===== src/rtl/ntt_pkg.sv =====
// Shared opcodes, FSM state encoding and width helpers for the NTT host front end.
package ntt_pkg;

    localparam logic [4:0] OP_NONE    = 5'b00000;
    localparam logic [4:0] OP_LD_PRM  = 5'b00001;
    localparam logic [4:0] OP_LD_W    = 5'b00010;
    localparam logic [4:0] OP_LD_DATA = 5'b00011;
    localparam logic [4:0] OP_NTT     = 5'b00100;
    localparam logic [4:0] OP_INTT    = 5'b00111;
    localparam logic [4:0] OP_PWM     = 5'b01010;

    localparam int PRM_WORDS = 3;

    typedef enum logic [1:0] {
        ST_IDLE    = 2'd0,
        ST_LD_PRM  = 2'd1,
        ST_LD_W    = 2'd2,
        ST_LD_DATA = 2'd3
    } ntt_state_e;

    function automatic int clog2(input int v);
        int r;
        r = 0;
        for (int i = 0; i < 31; i++) begin
            if ((1 << i) < v) r = i + 1;
        end
        return r;
    endfunction

    function automatic int width_min1(input int v);
        return (v < 1) ? 1 : v;
    endfunction

    function automatic int max_int(input int a, input int b);
        return (a > b) ? a : b;
    endfunction

endpackage


===== src/rtl/ntt_bank_addr_gen.sv =====
// Maps a linear word index onto polynomial / PE bank / in-bank address for a given ring depth.
module ntt_bank_addr_gen #(
    parameter int KW = 13,
    parameter int PW = 1,
    parameter int BW = 4,
    parameter int AW = 6
) (
    input  logic [KW-1:0] k,
    input  logic [3:0]    ring_depth,
    output logic [PW-1:0] d_poly,
    output logic [BW-1:0] d_bank,
    output logic [AW-1:0] d_addr
);

    logic [KW-1:0] j;

    always_comb begin
        j      = k & ~({KW{1'b1}} << ring_depth);
        d_poly = PW'(k >> ring_depth);
        d_bank = BW'(j);
        d_addr = AW'(j >> BW);
    end

endmodule


===== src/rtl/ntt_host_ctrl.sv =====
// Host command decoder and streamed-load sequencer for the NTT core memories.
//   state      | meaning
//   ST_IDLE    | waiting for a command; START_* pulses issued from here
//   ST_LD_PRM  | consuming the 3 parameter words
//   ST_LD_W    | consuming W_COUNT twiddle words
//   ST_LD_DATA | consuming NUM_POLY * 2^ring_depth data words
module ntt_host_ctrl
    import ntt_pkg::*;
#(
    parameter int DATA_W         = 32,
    parameter int PE_DEPTH       = 3,
    parameter int MAX_RING_DEPTH = 10,
    parameter int NUM_POLY       = 2,
    parameter int W_COUNT        = 2552
) (
    input  logic                                     clk,
    input  logic                                     reset,
    input  logic [4:0]                               OP_CODE,
    input  logic                                     din_valid,
    input  logic [DATA_W-1:0]                        din0,
    input  logic [3:0]                               ring_depth,
    output logic                                     prm_we,
    output logic [1:0]                               prm_sel,
    output logic                                     w_we,
    output logic [clog2(W_COUNT)-1:0]                w_addr,
    output logic                                     d_we,
    output logic [PE_DEPTH:0]                        d_bank,
    output logic [width_min1(clog2(NUM_POLY))-1:0]   d_poly,
    output logic [MAX_RING_DEPTH-PE_DEPTH-2:0]       d_addr,
    output logic [DATA_W-1:0]                        wdata,
    output logic                                     start_ntt,
    output logic                                     start_intt,
    output logic                                     start_pwm,
    output logic                                     load_done,
    output logic                                     busy,
    output logic                                     err
);

    localparam int WAW  = clog2(W_COUNT);
    localparam int PW   = width_min1(clog2(NUM_POLY));
    localparam int BW   = PE_DEPTH + 1;
    localparam int AW   = MAX_RING_DEPTH - PE_DEPTH - 1;
    localparam int MAXW = max_int(max_int(PRM_WORDS, W_COUNT), NUM_POLY << MAX_RING_DEPTH);
    localparam int KW   = clog2(MAXW) + 1;

    localparam logic [3:0] RD_MIN = 4'(BW);
    localparam logic [3:0] RD_MAX = 4'(MAX_RING_DEPTH);

    ntt_state_e state_q, state_d;
    logic [KW-1:0] k_q, k_d, k_last_q, k_last_d;
    logic [3:0] rd_q, rd_d;

    logic              prm_we_q, prm_we_d, w_we_q, w_we_d, d_we_q, d_we_d;
    logic [1:0]        prm_sel_q, prm_sel_d;
    logic [WAW-1:0]    w_addr_q, w_addr_d;
    logic [BW-1:0]     d_bank_q, d_bank_d;
    logic [PW-1:0]     d_poly_q, d_poly_d;
    logic [AW-1:0]     d_addr_q, d_addr_d;
    logic [DATA_W-1:0] wdata_q, wdata_d;
    logic              start_ntt_q, start_ntt_d, start_intt_q, start_intt_d;
    logic              start_pwm_q, start_pwm_d, load_done_q, load_done_d;
    logic              busy_q, busy_d, err_q, err_d;

    logic [PW-1:0] gen_poly;
    logic [BW-1:0] gen_bank;
    logic [AW-1:0] gen_addr;
    logic          rd_ok;

    ntt_bank_addr_gen #(.KW(KW), .PW(PW), .BW(BW), .AW(AW)) u_addr_gen (
        .k          (k_q),
        .ring_depth (rd_q),
        .d_poly     (gen_poly),
        .d_bank     (gen_bank),
        .d_addr     (gen_addr)
    );

    assign rd_ok = (ring_depth >= RD_MIN) && (ring_depth <= RD_MAX);

    always_comb begin
        state_d      = state_q;
        k_d          = k_q;
        k_last_d     = k_last_q;
        rd_d         = rd_q;
        prm_we_d     = 1'b0;
        w_we_d       = 1'b0;
        d_we_d       = 1'b0;
        prm_sel_d    = prm_sel_q;
        w_addr_d     = w_addr_q;
        d_bank_d     = d_bank_q;
        d_poly_d     = d_poly_q;
        d_addr_d     = d_addr_q;
        wdata_d      = wdata_q;
        start_ntt_d  = 1'b0;
        start_intt_d = 1'b0;
        start_pwm_d  = 1'b0;
        load_done_d  = 1'b0;
        err_d        = 1'b0;

        if (state_q == ST_IDLE) begin
            case (OP_CODE)
                OP_NONE: ;
                OP_LD_PRM: begin
                    state_d  = ST_LD_PRM;
                    k_d      = '0;
                    k_last_d = KW'(PRM_WORDS - 1);
                end
                OP_LD_W: begin
                    state_d  = ST_LD_W;
                    k_d      = '0;
                    k_last_d = KW'(W_COUNT - 1);
                end
                OP_LD_DATA: begin
                    if (rd_ok) begin
                        state_d  = ST_LD_DATA;
                        k_d      = '0;
                        k_last_d = (KW'(NUM_POLY) << ring_depth) - KW'(1);
                        rd_d     = ring_depth;
                    end else begin
                        err_d = 1'b1;
                    end
                end
                OP_NTT:  if (rd_ok) start_ntt_d  = 1'b1; else err_d = 1'b1;
                OP_INTT: if (rd_ok) start_intt_d = 1'b1; else err_d = 1'b1;
                OP_PWM:  if (rd_ok) start_pwm_d  = 1'b1; else err_d = 1'b1;
                default: err_d = 1'b1;
            endcase
        end else begin
            // Commands during a load are refused but the stream keeps flowing.
            if (OP_CODE != OP_NONE) err_d = 1'b1;
            if (din_valid) begin
                wdata_d = din0;
                k_d     = k_q + KW'(1);
                case (state_q)
                    ST_LD_PRM: begin
                        prm_we_d  = 1'b1;
                        prm_sel_d = k_q[1:0];
                    end
                    ST_LD_W: begin
                        w_we_d   = 1'b1;
                        w_addr_d = k_q[WAW-1:0];
                    end
                    ST_LD_DATA: begin
                        d_we_d   = 1'b1;
                        d_poly_d = gen_poly;
                        d_bank_d = gen_bank;
                        d_addr_d = gen_addr;
                    end
                    default: ;
                endcase
                if (k_q == k_last_q) begin
                    state_d     = ST_IDLE;
                    k_d         = '0;
                    load_done_d = 1'b1;
                end
            end
        end

        busy_d = (state_d != ST_IDLE);
    end

    always_ff @(posedge clk) begin
        if (reset) begin
            state_q      <= ST_IDLE;
            k_q          <= '0;
            k_last_q     <= '0;
            rd_q         <= '0;
            prm_we_q     <= 1'b0;
            w_we_q       <= 1'b0;
            d_we_q       <= 1'b0;
            prm_sel_q    <= '0;
            w_addr_q     <= '0;
            d_bank_q     <= '0;
            d_poly_q     <= '0;
            d_addr_q     <= '0;
            wdata_q      <= '0;
            start_ntt_q  <= 1'b0;
            start_intt_q <= 1'b0;
            start_pwm_q  <= 1'b0;
            load_done_q  <= 1'b0;
            busy_q       <= 1'b0;
            err_q        <= 1'b0;
        end else begin
            state_q      <= state_d;
            k_q          <= k_d;
            k_last_q     <= k_last_d;
            rd_q         <= rd_d;
            prm_we_q     <= prm_we_d;
            w_we_q       <= w_we_d;
            d_we_q       <= d_we_d;
            prm_sel_q    <= prm_sel_d;
            w_addr_q     <= w_addr_d;
            d_bank_q     <= d_bank_d;
            d_poly_q     <= d_poly_d;
            d_addr_q     <= d_addr_d;
            wdata_q      <= wdata_d;
            start_ntt_q  <= start_ntt_d;
            start_intt_q <= start_intt_d;
            start_pwm_q  <= start_pwm_d;
            load_done_q  <= load_done_d;
            busy_q       <= busy_d;
            err_q        <= err_d;
        end
    end

    assign prm_we     = prm_we_q;
    assign prm_sel    = prm_sel_q;
    assign w_we       = w_we_q;
    assign w_addr     = w_addr_q;
    assign d_we       = d_we_q;
    assign d_bank     = d_bank_q;
    assign d_poly     = d_poly_q;
    assign d_addr     = d_addr_q;
    assign wdata      = wdata_q;
    assign start_ntt  = start_ntt_q;
    assign start_intt = start_intt_q;
    assign start_pwm  = start_pwm_q;
    assign load_done  = load_done_q;
    assign busy       = busy_q;
    assign err        = err_q;

endmodule


===== config.mk =====
export PLATFORM = asap7
export DESIGN_NAME = ntt_host_ctrl
export DESIGN_NICKNAME = d
export VERILOG_FILES = /design/src/rtl/ntt_pkg.sv /design/src/rtl/ntt_bank_addr_gen.sv /design/src/rtl/ntt_host_ctrl.sv
export SDC_FILE = /design/constraint.sdc
export NUM_CORES = 1
export LEC_CHECK = 0
export ABC_AREA = 1
export BUFFER_PORTS_ARGS = -buffer_cell BUFx2_ASAP7_75t_R
export CELL_PAD_IN_SITES_DETAIL_PLACEMENT = 0
export CELL_PAD_IN_SITES_GLOBAL_PLACEMENT = 1
export CORE_MARGIN = 0.5
export CORE_UTILIZATION = 45
export CORNER = TC
export CTS_BUF_LIST = BUFx16f_ASAP7_75t_R
export DETAILED_ROUTE_END_ITERATION = 8
export GPL_ROUTABILITY_DRIVEN = 0
export GPL_TIMING_DRIVEN = 1
export PLACE_DENSITY = 0.89
export SLEW_MARGIN = 20
export SYNTH_ARGS = -nofsm -noshare
export SYNTH_HDL_FRONTEND = slang
export SYNTH_HIERARCHICAL = 1
export SYNTH_MINIMUM_KEEP_SIZE = 0
export SYNTH_SLANG_ARGS = --single-unit

===== constraint.sdc =====
# times in ps, capacitances in fF
create_clock -name clk -period 434 [get_ports clk]
set_input_delay 65.1 -clock clk [delete_from_list [all_inputs] [get_ports clk]]
set_output_delay 65.1 -clock clk [all_outputs]
set_load 0.5 [all_outputs]

==> impl_metrics.env <==
export IMPL_max_freq_mhz=2800
export IMPL_final_hold_violation_count=0
export IMPL_num_vias=5150
export IMPL_cp_arrival_ps=396
export IMPL_layout_area_seq_um2=28.6
export IMPL_track_usage_pct=8.78
export IMPL_min_period_over_period_pct=82.3
export IMPL_m2_length_um=552
export IMPL_clk_latency_ps=48
export IMPL_critical_path_class="reg2reg"
export IMPL_timing_rr_start="state_q[1]"
export IMPL_cts_setup_buffers=0
export IMPL_finish_utilization_pct=52.6
export IMPL_synth_nets=663
export IMPL_antennaDiodeCount=0
export IMPL_ant_nets=0
export IMPL_power_density_nw_per_um2=7260
export IMPL_grt_max_degree=44
export IMPL_routed_wl_um=1380
export IMPL_synth_seq_cells=98
export IMPL_endpoint_kind="register"
export IMPL_row_count=48
export IMPL_cts_hold_buf=0
export IMPL_dp_worst_setup_slack_ps=61.7
export IMPL_num_nets_final=751
export IMPL_synth_area_per_cell_um2=0.123
export IMPL_nFillCells=864
export IMPL_area_delta_synth_final_pct=15.7
export IMPL_tns_ps=0
export IMPL_wl_m4_um=128
export IMPL_drive_above_1_share_pct=42.0
export IMPL_power_leakage_nw=88.6
export IMPL_io_pin_count=110
export IMPL_synth_warnings=33
export IMPL_avgViaCountPerCell=6.37
export IMPL_wire_per_inst_um=1.70
export IMPL_cp_cell_sequence="NAND2x1 -> INVx1 -> OAI21x1 -> NAND2x2 -> INVx3 -> NAND2x1 -> AOI21x1"
export IMPL_finalMaxSlewViolations=0
export IMPL_dp_hpwl_um=1040
export IMPL_layout_commonest_cell="INVx1"
export IMPL_cts_clk_slew_worst_paths_ps=12
export IMPL_port_buffers=109
export IMPL_worst_pin_slew_ps=207
export IMPL_status="finished, final reports clean"
export IMPL_cts_buffers=9
export IMPL_grt_pass1_vias=4892
export IMPL_grt_pass1_wl_um=2230
export IMPL_initial_core_util_pct=45.4
export IMPL_min_path_cells=2
export IMPL_cp_required_ps=472
export IMPL_reg2reg_depth=7
export IMPL_crit_slowest_cell="NAND2x2"
export IMPL_firstDrtPassIters=2
export IMPL_fin_ws_ps=76.8
export IMPL_fin_crit_ps=357
export IMPL_cp_startpoint="state_q[1]"
export IMPL_max_stage_delay_ps=70
export IMPL_synth_seq_area_share_pct=37.5
export IMPL_drtIter0Drc=126
export IMPL_holdPathEnd="d_we"
export IMPL_cp_top_family="simple AND/OR/NAND/NOR gates"
export IMPL_ys_types=33
export IMPL_die_area_um2=197
export IMPL_skew_ps=3.71
export IMPL_reg2reg_slack_ps=77
export IMPL_rsz0062_at_grt="no"
export IMPL_htree_num_levels=3
export IMPL_cts_tree="done"
export IMPL_hold_class="in2reg"
export IMPL_cts_max_path_buffers=2
export IMPL_crit_path_start_kind="register"
export IMPL_multiInputGateArea_um2=38.9
export IMPL_fp_coreArea_um2=168
export IMPL_crit_fanout=16
export IMPL_drc=0
export IMPL_synth_top_area_share_pct=37.5
export IMPL_synth_top_area_cell="DFFHQNx1"
export IMPL_cts_sinks=98
export IMPL_hold_path_startpoint="din_valid"
export IMPL_overflow=0
export IMPL_die_w_um=14.0
export IMPL_root_buffer="BUFx16f"
export IMPL_mostFrequentLayoutCells="INVx1, BUFx2, DFFHQNx1, OA21x2, NAND2x1"
export IMPL_synth_cells=619
export IMPL_die_h_um=14.0
export IMPL_synth_area_top_cells="DFFHQNx1, OA21x2, NAND2x1"
export IMPL_cts_resized=0
export IMPL_r2r_end="k_q[3]"
export IMPL_relSlewSlack_pct=35.3
export IMPL_routed_wl_m3_um=662
export IMPL_cap_viol_max_count=0
export IMPL_cp_buffers_inverters=2
export IMPL_syn_cell_area_um2=76.3
export IMPL_crit_path_frequent_cell="NAND2x1"
export IMPL_max_vdd_ir_drop_v=0.00238
export IMPL_setup_viol=0
## logic make-up after synthesis
logic type             count (synthesis)  share of synthesized area, %
XOR/XNOR                              27                          5.68
buffers and inverters                158                          11.5
AND/OR/NAND/NOR                      176                          22.8
AO/OA/AOI/OAI                        160                          22.6
flip-flops                            98                          37.5
## cells in the mapped netlist (all sizes together)
library cell	count
BUF	36
OA211	20
NAND2	69
INV	122
NOR2	46
XNOR2	4
AND2	12
AND3	15
AO21	4
NOR3	7
AND4	2
AOI211	1
DFFHQN	98
OAI21	12
OA21	95
XOR2	23
OR3	4
AOI21	28
NAND3	14
OR5	1
OR2	4
OR4	2
## power breakdown
part	switching, mW	internal, mW
combinational	0.0333	0.0273
clock	0.118	0.182
sequential	0.00264	0.278
total	0.154	0.487
## registers in the layout, indices dropped and copies added (netlist names), 2 cells and up
register / flops
k_last_q: 13
wdata: 32
d_addr: 6
w_addr: 12
d_bank: 4
rd_q: 4
prm_sel: 2
state_q: 2
k_q: 13
## layout make-up
class                           count  share of cell area, %
Clock buffer                       11                   4.00
Clock inverter                      5                  0.661
Multi-Input combinational cell    363                   44.1
Tap cell                           96                   3.17
Sequential cell                    98                   32.4
Inverter                          122                   6.21
Timing Repair Buffer              113                   9.46
## metal layers
| layer | part of all wire (%) | track usage, % | vias to the layer above |
|---|---|---|---|
| M7 | 0 | 0 | - |
| M3 | 48 | 17.5 | 239 |
| M1 | - | - | 2110 |
| M6 | 0 | 0 | 0 |
| M4 | 9.3 | 2.91 | 41 |
| M2 | 40 | 20.1 | 2760 |
| M5 | 2.3 | 2.18 | 0 |
## worst max path at each step
stage | to | slack (ps) | cells past startpoint
6_report | k_q[3] | 77 | 7
4_1_cts | k_q[10] | 81 | 7
2_1_floorplan | k_q[0] | 137 | 8
5_1_grt | k_q[3] | 56 | 7
3_3_place_gp | k_q[2] | 68 | 10
3_5_place_dp | k_q[3] | 62 | 10
## worst reg2reg max path, delay by kind of cell, from the launching register on
| family | cells | stage delay (ps) |
|---|---|---|
| compound gates | 2 | 64 |
| flops | 1 | 69 |
| simple gates | 3 | 130 |
| buf+inv | 2 | 85 |
## through the flow
stage,hold slack [ps],total power [mW],instance area (um^2),cells
floorplan,60.4,0.334,76.3,619
global placement,64.1,0.348,84.2,792
detailed placement,65.3,0.348,84.2,792
CTS,44.2,0.644,88.3,808
global route,46.1,0.654,88.3,808
finish,47.0,0.641,88.3,808
Power figures use the tool's default switching activity.
